## src/rtl/signed_vector_divider_iter.sv

```systemverilog
// rtl/signed_vector_divider_iter.sv - iterative signed fixed-point 3-lane vector divider
// Three restoring dividers run in lockstep, retiring one quotient bit per cycle.
module signed_vector_divider_iter #(
  parameter int INT_BITS  = 8,
  parameter int FRAC_BITS = 10
) (
  input  logic                                       clk,
  input  logic                                       rst,
  input  logic                                       in_valid,
  output logic                                       in_ready,
  input  logic [3*(INT_BITS+FRAC_BITS+1)-1:0]        in_vector_1,
  input  logic [3*(INT_BITS+FRAC_BITS+1)-1:0]        in_vector_2,
  output logic                                       out_valid,
  input  logic                                       out_ready,
  output logic [3*(INT_BITS+FRAC_BITS+1)-1:0]        out_vector,
  output logic [2:0]                                 out_dz,
  output logic [2:0]                                 out_ovf
);

  localparam int MAG_W  = INT_BITS + FRAC_BITS;
  localparam int COMP_W = MAG_W + 1;
  localparam int VEC_W  = 3 * COMP_W;
  localparam int N      = MAG_W + FRAC_BITS;
  localparam int CNT_W  = $clog2(N + 1);
  localparam logic [CNT_W-1:0] LAST_STEP = CNT_W'(N - 1);

  typedef enum logic [1:0] {IDLE, BUSY, DONE} state_t;

  state_t                   state_q;
  logic [CNT_W-1:0]         cnt_q;
  logic                     in_ready_q;
  logic                     out_valid_q;
  logic [VEC_W-1:0]         out_vector_q;
  logic [2:0]               out_dz_q;
  logic [2:0]               out_ovf_q;

  // quo_q starts as the shifted dividend; quotient bits shift in from the bottom.
  logic [2:0][N-1:0]        quo_q, quo_d;
  logic [2:0][MAG_W-1:0]    rem_q, rem_d;
  logic [2:0][MAG_W-1:0]    bmag_q;
  logic [2:0]               asign_q, bsign_q;

  logic [2:0][MAG_W:0]      trial;
  logic [2:0]               ge;
  logic [2:0][MAG_W-1:0]    mag;
  logic [2:0]               sgn;
  logic [2:0][COMP_W-1:0]   res_d;
  logic [2:0]               dz_d, ovf_d;

  assign in_ready   = in_ready_q;
  assign out_valid  = out_valid_q;
  assign out_vector = out_vector_q;
  assign out_dz     = out_dz_q;
  assign out_ovf    = out_ovf_q;

  always_comb begin
    trial = '0;
    ge    = '0;
    rem_d = '0;
    quo_d = '0;
    mag   = '0;
    sgn   = '0;
    dz_d  = '0;
    ovf_d = '0;
    res_d = '0;
    for (int i = 0; i < 3; i++) begin
      trial[i] = {rem_q[i], quo_q[i][N-1]};
      ge[i]    = trial[i] >= {1'b0, bmag_q[i]};
      rem_d[i] = ge[i] ? MAG_W'(trial[i] - {1'b0, bmag_q[i]}) : trial[i][MAG_W-1:0];
      quo_d[i] = {quo_q[i][N-2:0], ge[i]};
      // Divide-by-zero wins over overflow and keeps the dividend's sign.
      dz_d[i]  = (bmag_q[i] == '0);
      ovf_d[i] = !dz_d[i] && (quo_d[i][N-1:MAG_W] != '0);
      mag[i]   = (dz_d[i] || ovf_d[i]) ? '1 : quo_d[i][MAG_W-1:0];
      sgn[i]   = dz_d[i] ? asign_q[i] : (asign_q[i] ^ bsign_q[i]);
      res_d[i] = {sgn[i] && (mag[i] != '0), mag[i]};
    end
  end

  always_ff @(posedge clk) begin
    if (rst) begin
      state_q      <= IDLE;
      cnt_q        <= '0;
      in_ready_q   <= 1'b0;
      out_valid_q  <= 1'b0;
      out_vector_q <= '0;
      out_dz_q     <= '0;
      out_ovf_q    <= '0;
      quo_q        <= '0;
      rem_q        <= '0;
      bmag_q       <= '0;
      asign_q      <= '0;
      bsign_q      <= '0;
    end else begin
      case (state_q)
        IDLE: begin
          in_ready_q <= 1'b1;
          if (in_valid && in_ready_q) begin
            for (int i = 0; i < 3; i++) begin
              asign_q[i] <= in_vector_1[i*COMP_W + MAG_W];
              bsign_q[i] <= in_vector_2[i*COMP_W + MAG_W];
              bmag_q[i]  <= in_vector_2[i*COMP_W +: MAG_W];
              quo_q[i]   <= {in_vector_1[i*COMP_W +: MAG_W], {FRAC_BITS{1'b0}}};
            end
            rem_q      <= '0;
            cnt_q      <= '0;
            in_ready_q <= 1'b0;
            state_q    <= BUSY;
          end
        end
        BUSY: begin
          quo_q <= quo_d;
          rem_q <= rem_d;
          cnt_q <= cnt_q + 1'b1;
          if (cnt_q == LAST_STEP) begin
            state_q      <= DONE;
            out_valid_q  <= 1'b1;
            out_vector_q <= res_d;
            out_dz_q     <= dz_d;
            out_ovf_q    <= ovf_d;
          end
        end
        DONE: begin
          if (out_ready) begin
            out_valid_q <= 1'b0;
            in_ready_q  <= 1'b1;
            state_q     <= IDLE;
          end
        end
        default: state_q <= IDLE;
      endcase
    end
  end

endmodule
```

## config.mk

```make
export PLATFORM = asap7
export DESIGN_NAME = signed_vector_divider_iter
export DESIGN_NICKNAME = d
export VERILOG_FILES = /design/src/rtl/signed_vector_divider_iter.sv
export SDC_FILE = /design/constraint.sdc
export NUM_CORES = 1
export LEC_CHECK = 0
export BUFFER_PORTS_ARGS = -buffer_cell BUFx2_ASAP7_75t_R
export CAP_MARGIN = 25
export CELL_PAD_IN_SITES_DETAIL_PLACEMENT = 1
export CELL_PAD_IN_SITES_GLOBAL_PLACEMENT = 1
export CORE_AREA = 1 1 24.5 24.7
export CORNER = TC
export CTS_CLUSTER_DIAMETER = 15
export DETAILED_ROUTE_END_ITERATION = 12
export DIE_AREA = 0 0 25.5 25.7
export PLACE_DENSITY_LB_ADDON = 0.1
export SLEW_MARGIN = 0
export SYNTH_ARGS = -nofsm -noshare
export SYNTH_HDL_FRONTEND = slang
export SYNTH_SLANG_ARGS = --single-unit
```

## constraint.sdc

```tcl
# times in ps, capacitances in fF
create_clock -name clk -period 630 [get_ports clk]
set_clock_uncertainty 15 [all_clocks]
set_input_delay 31.5 -clock clk [delete_from_list [all_inputs] [get_ports clk]]
set_output_delay 31.5 -clock clk [all_outputs]
set_load 0.5 [all_outputs]
```

=== Word-level counts from Yosys, hierarchy flattened ===
Index checks and enable logic that the tools add are counted.

* Word-level logic and storage cells: 91
* Output and inout port bits: 65
* Register bits: 270

* Eq/ne operators: 6
* $lt $le $gt $ge: 3
* Muxes and demuxes: 25
* Bitwise gates (word level): 3
* Add/subtract/negate cells: 4
* Reduce and logical (&&, ||, !) cells: 32

{| class="wikitable"
|+ Operators with widths
! operator !! number
|-
| case mux 84 bit (2 select lines) || 1
|-
| 2-to-1 mux 18 bit || 6
|-
| case mux 54 bit (2 select lines) || 1
|-
| 2-to-1 mux 84 bit || 1
|-
| >= comparator 19 x 18 -> 1 bit || 3
|-
| zero test 18 bit || 3
|-
| 2-to-1 mux 54 bit || 1
|-
| nonzero test 18 bit || 3
|-
| subtractor 18 bit || 3
|-
| nonzero test 10 bit || 3
|-
| case mux 5 bit (2 select lines) || 1
|-
| AND reduction 2 bit || 4
|-
| logical AND 1 bit || 7
|-
| 2-to-1 mux 1 bit || 7
|-
| 2-to-1 mux 2 bit || 3
|-
| inequality test 2 bit, second input constant || 3
|-
| case mux 2 bit (3 select lines) || 1
|-
| AND reduction 3 bit || 2
|-
| nonzero test 2 bit || 3
|-
| adder 5 x 1 -> 5 bit, second input constant || 1
|-
| equality test 5 bit, second input constant || 1
|-
| 2-to-1 mux 5 bit || 1
|-
| case mux 1 bit (2 select lines) || 2
|-
| zero test 1 bit || 3
|-
| 5 further kinds || 9
|}

=== Logic depth before layout (Yosys ltp) ===
Gate-level depths: netlist of the first run.

* Word-level depth: 7
* Depth in mapped cells: 13

=== Worst setup path after synthesis of the first run ===
Ideal clock, no wire load.

* Path type: flip-flop to flip-flop
* Start point: reg bmag_q[36] (netlist bit)
* End point: reg rem_q[52] (netlist bit)
* Stages on the path, launching flop included: 13
* Slack: 204.5 ps
* Period minus slack after synthesis: 425.5 ps
* Required time: 608.7 ps
* Arrival time: 404.2 ps
* Cell sequence: DFFHQNx1 > INVx1 > AND2x2 > FAx1 > MAJx2 > AO21x1 > AO32x1 > AO22x1 > AO221x1 > AO32x1 > XNOR2x2 > OR3x1 > AO32x1

* Longest elaborated chain between the ends: 3
* Elaborated cells between the ends (all ways): 4
* Classes of those cells: add/sub (1); order compare (1); mux (2)

{| class="wikitable"
|+ Ends and longest elaborated chain
! what !! RTL line !! text
|-
| start, declared || 40 || <nowiki>logic [2:0][MAG_W-1:0] bmag_q;</nowiki>
|-
| start signal, assigned by index || 102 || <nowiki>bmag_q[i] <= in_vector_2[i*COMP_W +: MAG_W];</nowiki>
|-
| subtractor 18 bit or >= comparator 19 x 18 -> 1 bit (tied branches) || 69, 68 ||
|-
| 2-to-1 mux 18 bit (*) || 69 || <nowiki>rem_d[i] = ge[i] ? MAG_W'(trial[i] - {1'b0, bmag_q[i]}) : trial[i][MAG_W-1:0];</nowiki>
|-
| case mux 54 bit (2 select lines) (*) || 95 || <nowiki>case (state_q)</nowiki>
|-
| end signal, assigned || 113 || <nowiki>rem_q <= rem_d;</nowiki>
|-
| end, declared || 39 || <nowiki>logic [2:0][MAG_W-1:0] rem_q, rem_d;</nowiki>
|}

Mark *: on every way between the ends. The rest lies on a longest branch, timed or not.
A chain may end at the register's enable or synchronous reset.

=== Final worst setup path of the first run ===
* Start point: reg state_q[1]
* End point: reg quo_q, in the netlist quo_d[71]

* Longest elaborated chain between the ends: 3
* Elaborated cells between the ends (all ways): 6
* Classes of those cells: eq/ne (2); mux (1); reduce/logical (3)

{| class="wikitable"
|+ Ends and longest elaborated chain
! what !! RTL line !! text
|-
| start, declared || 29 || <nowiki>state_t state_q;</nowiki>
|-
| start signal, assigned || 82 || <nowiki>state_q <= IDLE;</nowiki>
|-
| start signal, assigned || 108 || <nowiki>state_q <= BUSY;</nowiki>
|-
| start signal, assigned || 116 || <nowiki>state_q <= DONE;</nowiki>
|-
| equality test 2 x 1 -> 1 bit or zero test 2 bit (tied branches) || 95 ||
|-
| nonzero test 2 bit (no source line) or inequality test 2 bit (tied branches) || - ||
|-
| AND reduction 2 bit (no source line) || - ||
|-
| end signal, assigned by index || 103 || <nowiki>quo_q[i] <= {in_vector_1[i*COMP_W +: MAG_W], {FRAC_BITS{1'b0}}};</nowiki>
|-
| end signal, assigned || 112 || <nowiki>quo_q <= quo_d;</nowiki>
|-
| end, declared || 38 || <nowiki>logic [2:0][N-1:0] quo_q, quo_d;</nowiki>
|}

Parallel ways exist; a longest one is shown, timed or not.

==> metrics.csv, run 1 <==
metric,value,unit
syn_to_final_growth,18.2,%
hold_depth,6,
drcViolationCount,0,
portBuffers,182,
postCtsResizedCells,0,
rsz0062_at_grt,false,
nets,2137,
grt_remaining_overflow,0,
core,551,um2
critPathBufInv,3,
drv_cap,0,
path_cells,"NAND2x1, BUFx10, BUFx24, NAND2x1, BUFx2, OA211x2, AOI211x1",
postCtsSetupRepairBufs,0,
routedWlPerCell,2.46,um
setup-tns-final,0,ps
status,"finished, final reports clean",
cts-root-buf,BUFx8,
setup_viol,0,
h-tree-depth,1,
drt_first_pass_iters,4,
power.leakage,238,nW
syn-cell-area,218,um2
critical-path-top-delay-family,buffers and inverters,
die_x,25.5,um
hpwl,3580,um
path_clk_slew,17,ps
ys_ff_latch,270,
drive_gt1_frac,0.475,
clock_sinks,270,
critPathMostFrequentCell,NAND2x1,
irDropWorstVdd,1900,uV
hold_class,in2reg,
synthFlopType,DFFHQNx1,
grt_max_degree,154,
grt_use_total,0.0972,
drv_slew,0,
ys_async_sr_fraction,0,
antenna_cells,0,
synth_fp_nets,1753,
dieArea,655,um2
syn_avg_cell_area,0.134,um2
routed-wl-m4,298,um
insertion_delay,91,ps
slowest_delay,96,ps
synth_area_leaders,"DFFHQNx1, OA211x2, XNOR2x2, NAND2x1, AOI211x1",
path_max_fanout,92,
critPathLaunchType,flip-flop,
critPathCaptureType,flip-flop,
fp.dieH,25.7,um
synth_top_area_cell,DFFHQNx1,
synth.distinct_cells,45,
cts_tree,done,
wl,5410,um
worst_pin_slew,238,ps
period_share,0.731,
grt_first_pass_wirelength,8380,um
pwr_density_cell,5920,nW/um2
gp_congestion,0.571,
min_period,461,ps
initial_core_util,0.396,
synth-seq-area-share,0.361,
ant_nets,0,
synthCells,1632,
fmax,2170,MHz
relSlewSlack,0.256,
clock_path_buffers,3,
via_count,16500,
io_pins,183,
cp.depth,7,
cts_buffers,18,
grt_pass1_vias,15800,
crit_slowest_cell,DFFHQNx1,
final_common_cell,BUFx2,
synth_top_area_frac,0.361,
mostFrequentLayoutCells,"BUFx2, DFFHQNx1, INVx1",
wirelength_m2,2340,um
final_util,0.468,
vias_per_cell,7.50,
rows,87,
ys_warn_count,1,
arrival,516,ps
drtIter0Drc,358,
critical_path_class,reg2reg,
hold_viol_final,0,
wl_m3,2630,um
reg2regPathDepth,7,
required,685,ps
## cell usage after synthesis, types with 28 or more instances
master / count
OR3x1: 38
AO21x1: 55
OR2x2: 58
AOI211x1: 55
AND4x1: 32
NOR2x1: 28
INVx1: 211
MAJx2: 33
BUFx2: 102
OAI22x1: 38
AO221x1: 58
NAND2x1: 127
AND2x2: 81
XNOR2x2: 88
OA211x2: 134
AO32x1: 39
DFFHQNx1: 270
## worst paths after layout
| path | from | end | slack (ps) |
|---|---|---|---|
| max | state_q[1] | quo_d[71] | 169 |
| min | in_vector_1[51] | quo_d[80] | 4 |
| max reg2reg | state_q[1] | quo_d[71] | 169 |
| min reg2reg | rem_q[35] | rem_q[35] | 38 |
## flip-flops by register name, summed over array words and instances (netlist names)
signal	count
bmag_q	54
in_ready	1
quo_q	3
out_dz	3
quo_d	81
cnt_q	5
asign_q	3
bsign_q	3
out_ovf	3
rem_q	54
out_vector	57
state_q	2
out_valid	1
## logic make-up after synthesis
group,Yosys count,synth area share
xor gates and xnor gates,101,0.0744
and+or+nand+nor,426,0.180
DFF,270,0.361
AOI/OAI and AO/OA,473,0.278
adders and majority gates,36,0.0227
buffers and inverters,326,0.0834
## through the flow
step                setup WS [ps]  total power [mW]  std cells  hold WS, ps  cell area, um2
floorplan                     205              1.06       1632         29.3             218
global placement              188              1.10       1887         36.8             229
detailed placement            179              1.10       1887         37.2             229
CTS                           174              1.53       2195       0.0991             256
global route                  156              1.57       2198        0.534             258
finish                        169              1.53       2198         4.34             258
## worst reg2reg max path, stage by stage (launching register included)
cell and delay (ps):
DFFHQNx1 96, NAND2x1 52, BUFx10 40, BUFx24 68, NAND2x1 92, BUFx2 27
OA211x2 35, AOI211x1 16
## final cells by class
class                   instances  area, um2
clock buffers                  24       6.39
clock inverters                 4      0.627
fillers                      3563        293
inverters                     215       9.49
multi-input cells            1036        121
flip-flops and latches        270       78.7
well taps                     174       5.07
repair buffers                475       36.2
## timing repair
action	in CTS	in global routing
setup endpoints to repair	0	0
hold buffers	280	0
endpoints found under the hold margin	124	0
## power by group
| group | switching [mW] | total [mW] | internal [mW] |
|---|---|---|---|
| sequential | 0.0373 | 0.592 | 0.554 |
| clock | 0.191 | 0.407 | 0.216 |
| combinational | 0.245 | 0.527 | 0.282 |
## metal layers
layer,global-route usage,share of wire
M2,0.238,0.43
M3,0.198,0.49
M4,0.0172,0.055
M5,0.0180,0.025
M6,0,0
M7,0,0
(Power assumes the default switching activity.)
==> inputs of run 2 (changes only) <==
- clock period: 630 -> 390 ps (I/O delays scaled with it)
==> metrics.csv, run 2 (synthesis gave the netlist of run 1 again) <==
metric,value,unit,change
status,finished with violations,,
violations,setup timing,,
largest_reg_flops,81,,unchanged
ant_nets,0,,unchanged
setup_viol,20,,+20
path_cells,"INVx2, AND2x4, FAx1, MAJx2, AO21x1, AO32x1, AO22x2, AO221x1, AO32x1, XNOR2x2, OR3x1, AO32x1",,
grt_use_m2,0.238,,about the same
switching_share,0.310,,about the same
gp_congestion,0.564,,-1.3%
critPathMostFrequentCell,AO32x1,,
critical_path_class,reg2reg,,
top_usage_layer,M2,,
multi_input_area,122,um2,+0.76%
hold_viol_final,0,,unchanged
wl_m3,2880,um,+9.4%
fin_area,278,um2,+8.0%
power.leakage,271,nW,+14%
path_max_fanout,3,,-97%
worst_pin_slew,262,ps,+23.6 ps
slowest_delay,59,ps,-36 ps
critPathCaptureType,flip-flop,,
pwr_density_cell,9260,nW/um2,+56%
cts_buffers,17,,-1
critPathLaunchType,flip-flop,,
drive_gt1_frac,0.538,,+0.0628
hold_class,in2reg,,
switchingPower,798,uW,+69%
cts_tree,done,,
internal_power,1.78,mW,+69%
use_m4,0.0155,,-0.00172
nets,2395,,+12%
fmax,2420,MHz,+12%
drv_slew,0,,unchanged
die_x,25.5,um,unchanged
setup_ws,-22.4,ps,-192 ps
rsz0062_at_grt,true,,
initial_core_util,0.396,,unchanged
min_period,412,ps,-48.3 ps
rows,87,,unchanged
period_share,1.06,,+0.326
required,457,ps,-228 ps
crit_slowest_cell,DFFHQNx1,,
dpl_worst_slack,-28.6,ps,-208 ps
path_clk_slew,18,ps,about the same
drtIter0Drc,373,,+4.2%
portBuffers,182,,unchanged
clock_power_share,0.243,,-0.024
grt_use_total,0.102,,+0.00531
grt_util_m3,0.219,,+0.0207
irDropWorstVdd,2910,uV,+54%
clock_sinks,270,,unchanged
core,551,um2,unchanged
final_common_cell,BUFx2,,
grt_pass1_vias,17200,,+9.2%
seq_power_share,0.364,,-0.024
fillers,3783,,+6.2%
h-tree-depth,1,,unchanged
pwr-share-comb,0.393,,+0.048
cts-root-buf,BUFx8,,
wirelength_m2,2350,um,+0.47%
dieArea,655,um2,unchanged
drt_first_pass_iters,4,,unchanged
antenna_cells,0,,unchanged
drcViolationCount,0,,unchanged
insertion_delay,90,ps,about the same
grt_max_degree,87,,-44%
wl,5720,um,+5.7%
syn_to_final_growth,27.6,%,
clock_path_buffers,3,,unchanged
relSlewSlack,0.182,,-0.0737
fp.dieH,25.7,um,unchanged
vias_per_cell,7.18,,-4.3%
regArea,78.7,um2,unchanged
routed-wl-m4,306,um,+2.7%
grt_first_pass_wirelength,8830,um,+5.4%
routedWlPerCell,2.33,um,-5.5%
drv_cap,0,,unchanged
io_pins,183,,unchanged
mostFrequentLayoutCells,"BUFx2, DFFHQNx1, INVx1",,
placed_area,241,um2,+5.3%
hpwl,3750,um,+4.8%
arrival,480,ps,-36 ps
via_count,17600,,+7.0%
grt_remaining_overflow,0,,unchanged
[run 2: path summary, 6_finish.rpt]
check	slack, ps	depth (start not counted)	to	from
worst max-delay path	-22	12	rem_q[52]	bmag_q[36]
worst min-delay path	3	5	bsign_q[2]	in_vector_2[56]
worst min register to register	37	1	rem_q[35]	rem_q[35]
worst max register to register	-22	12	rem_q[52]	bmag_q[36]
[run 2: worst max-delay path: cells and delay by family, from the launching register on]
kind / cells / cell delay, ps
XOR/XNOR: 1 / 29
flip-flops: 1 / 59
AND/OR/NAND/NOR: 2 / 49
AO/OA/AOI/OAI: 6 / 186
adder cells (fa/ha/maj): 2 / 52
buffers and inverters: 1 / 14
[run 2: area by class of cell]
class | count | area share
clock inverter | 3 | 0.00115
tap | 174 | 0.0182
clock buffer | 26 | 0.0218
timing repair buffer | 731 | 0.203
sequential | 270 | 0.283
inverter | 215 | 0.0343
multi-input combinational | 1039 | 0.439
[run 2: layer usage]
layer  share of wire  up-vias
M7           0.00017        -
M6                 0        2
M5             0.031        4
M4             0.054      161
M3              0.50      586
M2              0.41     9867
M1                 -     7017
[run 2: timing repair]
item | CTS | global route
pin swaps | 17 | 45
cloned | 1 | 2
setup buffers | 15 | 4
hold buffers | 381 | 5
endpoints found under the hold margin | 129 | 5
resized for setup | 6 | 7
endpoints found under the setup margin | 26 | 41
[run 2: power groups by stage]
stage               combinational [mW]  sequential [mW]  clock [mW]
floorplan                        0.742            0.966           0
finish                            1.01            0.939       0.626
global route                      1.06            0.940       0.660
global placement                 0.895            0.965           0
detailed placement               0.899            0.966           0
CTS                              0.998            0.939       0.634
[run 2: stage by stage]
| step | util | cells | TNS [ps] | hold slack [ps] | total power [mW] |
|---|---|---|---|---|---|
| 2_1_floorplan | - | 1632 | -85.9 | 17.3 | 1.71 |
| 3_3_place_gp | 0.438 | 2021 | -114 | 37.3 | 1.86 |
| 3_5_place_dp | 0.438 | 2021 | -140 | 37.5 | 1.87 |
| 4_1_cts | 0.503 | 2447 | -96.9 | 0.261 | 2.57 |
| 5_1_grt | 0.505 | 2458 | -258 | 0.168 | 2.66 |
| 6_report | 0.505 | 2458 | -180 | 2.69 | 2.58 |
==> inputs of run 3 (changes only) <==
- ABC_AREA: unset -> 1
- CORE_AREA: 1 1 24.5 24.7 -> 1 1 26.1 26.3
- CTS_BUF_LIST: unset -> BUFx4_ASAP7_75t_R BUFx8_ASAP7_75t_R BUFx16f_ASAP7_75t_R
- DIE_AREA: 0 0 25.5 25.7 -> 0 0 27.1 27.3
- clock period: 390 -> 530 ps (I/O delays scaled with it)
==> metrics.csv, run 3 <==
metric,value,unit,change
status,"finished, final reports clean",,
synth_top_area_cell,DFFHQNx1,,
die_x,27.1,um,+6.3%
cts_hold_buf,400,,+5.0%
grt_first_pass_wirelength,10100,um,+15%
final_common_cell,BUFx2,,
required,583,ps,+126 ps
power.leakage,283,nW,+4.4%
insertion_delay,92,ps,+2 ps
synth_comb_area_leader,compound AO/OA/AOI/OAI gates,,
synth-seq-area-share,0.316,,-0.0447
via_count,19400,,+9.8%
synth.distinct_cells,42,,-6.7%
reg2reg_to,rem_q[19],,
grt_pass1_vias,19500,,+14%
slowest_delay,71,ps,+12 ps
postCtsSetupRepairBufs,0,,-15
clock_path_buffers,3,,unchanged
nets,2668,,+11%
critPathCaptureType,flip-flop,,
ant_nets,0,,unchanged
ys_async_sr_fraction,0,,unchanged
path_max_fanout,21,,+18
drv_cap,0,,unchanged
cts_buffers,19,,+2
drv_slew,0,,unchanged
syn_avg_cell_area,0.122,um2,-8.7%
grt_max_degree,123,,+41%
hold_viol_final,0,,unchanged
ys_warn_count,1,,unchanged
fmax,2420,MHz,-0.20%
endpoint,rem_q[19],,
io_pins,183,,unchanged
critPathMostFrequentCell,OAI21x1,,
ys_ff_latch,270,,unchanged
synthCells,2040,,+25%
grt_use_total,0.106,,+0.00341
drive_gt1_frac,0.454,,-0.0836
arrival,467,ps,-13 ps
mostFrequentLayoutCells,"BUFx2, INVx1, DFFHQNx1",,
synthFlopType,DFFHQNx1,,
portBuffers,182,,unchanged
critPathLaunchType,flip-flop,,
path_cells,"INVx1, NOR2x1, NOR2x1, OAI21x1, OAI21x1, AOI21x1, OAI21x1, BUFx6f, AND2x2, OAI21x1, AOI21x1",,
core,629,um2,+14%
grt_remaining_overflow,0,,unchanged
synth_top_area_frac,0.316,,-0.0447
fp.dieH,27.3,um,+6.2%
path_clk_slew,16,ps,-2 ps
worst_pin_slew,229,ps,-33.0 ps
synth-xor-area-share,0.0601,,-0.0143
routedWlPerCell,2.37,um,+1.8%
drtIter0Drc,334,,-10%
syn_to_final_growth,19.5,%,
pwr_density_cell,8510,nW/um2,-8.1%
crit_slowest_cell,DFFHQNx1,,
synth_common_cells,"INVx1, DFFHQNx1, OA21x2, AOI21x1, NAND2x1",,
synthAdderAreaFrac,0.00246,,-0.0202
setup-tns-final,0,ps,+180 ps
antenna_cells,0,,unchanged
r2r_start,rem_q[18],,
rrSetupSlack,117,ps,+139 ps
startpoint,rem_q[18],,
rsz0062_at_grt,false,,
wl,6500,um,+14%
rows,93,,+6.9%
drt_first_pass_iters,4,,unchanged
dieArea,740,um2,+13%
reg2regPathDepth,11,,-1
hpwl,4390,um,+17%
setup_viol,0,,-100%
cts-root-buf,BUFx8,,
gp_congestion,0.567,,+0.53%
period_share,0.780,,-0.278
initial_core_util,0.395,,-0.000559
relSlewSlack,0.285,,+0.103
hold_class,in2reg,,
syn-cell-area,249,um2,+14%
synth-compound-area-share,0.331,,+0.0530
irDropWorstVdd,4080,uV,+40%
drcViolationCount,0,,unchanged
min_period,413,ps,+0.828 ps
synth_fp_nets,2161,,+23%
vias_per_cell,7.06,,-1.7%
synthSimpleGateAreaFrac,0.199,,+0.0187
cts_tree,done,,
h-tree-depth,1,,unchanged
largest_reg_flops,81,,unchanged
critical_path_class,reg2reg,,
synth_most_common_cell,INVx1,,
clock_sinks,270,,unchanged
hold_ws,4.86,ps,+2.17 ps
synth_area_leaders,"DFFHQNx1, OA21x2, AOI21x1, OAI21x1, NAND2x1",,
postCtsResizedCells,0,,-6
[run 3: changes by cell type after synthesis, moves of 36 or more]
cell and delta:
INVx1 +73, OA21x2 +225, AOI211x1 -54, NOR2x1 +81, OA211x2 -108, AOI21x1 +187
OR3x1 -37, OAI22x1 -36, NAND2x1 +43, XOR2x2 +36, OAI21x1 +111, AO221x1 -58
XNOR2x2 -45
[run 3: layer usage]
metal / wire length [um] / GRT usage / up-vias
M3: 3430 / 0.243 / 607
M4: 291 / 0.0152 / 160
M5: 173 / 0.0186 / 0
M2: 2600 / 0.231 / 10900
M1: - / - / 7727
M6: 0 / 0 / 0
M7: 0 / 0 / -
[run 3: cell families (layout without fill, tap and decap cells)]
group | count (synthesis) | after routing
AOI/OAI and AO/OA | 742 | 742
buffers and inverters | 410 | 929
DFF | 270 | 270
xor gates and xnor gates | 93 | 93
adders and majority gates | 3 | 3
and+or+nand+nor | 522 | 522
[run 3: cell type report]
type	count	area (um2)
timing repair buffer	601	44.5
tap	186	5.42
clock inverter	6	1.09
clock buffer	27	6.84
multi-input combinational	1360	147
sequential	270	78.7
fill	4359	332
inverter	295	13.2
[run 3: worst min path at each step]
stage	startpoint	endpoint	slack, ps	depth (start not counted)
5_1_grt	in_vector_2[18]	bsign_q[0]	2	5
2_1_floorplan	in_vector_2[17]	bmag_q[17]	18	2
3_3_place_gp	in_vector_2[17]	bmag_q[17]	39	3
4_1_cts	in_vector_2[18]	bsign_q[0]	0.05	5
3_5_place_dp	in_vector_2[17]	bmag_q[17]	39	3
6_report	in_vector_2[48]	bmag_q[46]	5	5
[run 3: worst max-delay path: cells and delay by family (launching register included)]
kind | cells | cell delay [ps]
flops | 1 | 71
compound gates | 6 | 159
buf+inv | 2 | 78
simple gates | 3 | 60
[run 3: where the power goes]
group | internal [mW] | switching, mW | total, mW
Clock | 0.276 | 0.241 | 0.517
Sequential | 0.680 | 0.0539 | 0.734
Combinational | 0.512 | 0.768 | 1.28
[run 3: per-stage QoR]
step / instance area, um2 / std cells / total power, mW / util / setup WS [ps]
detailed placement: 260 / 2312 / 1.98 / 0.414 / 125
floorplan: 249 / 2040 / 1.89 / - / 197
finish: 297 / 2745 / 2.53 / 0.473 / 117
CTS: 297 / 2745 / 2.55 / 0.473 / 112
global placement: 260 / 2312 / 1.98 / 0.414 / 128
global route: 297 / 2745 / 2.63 / 0.473 / 96.1
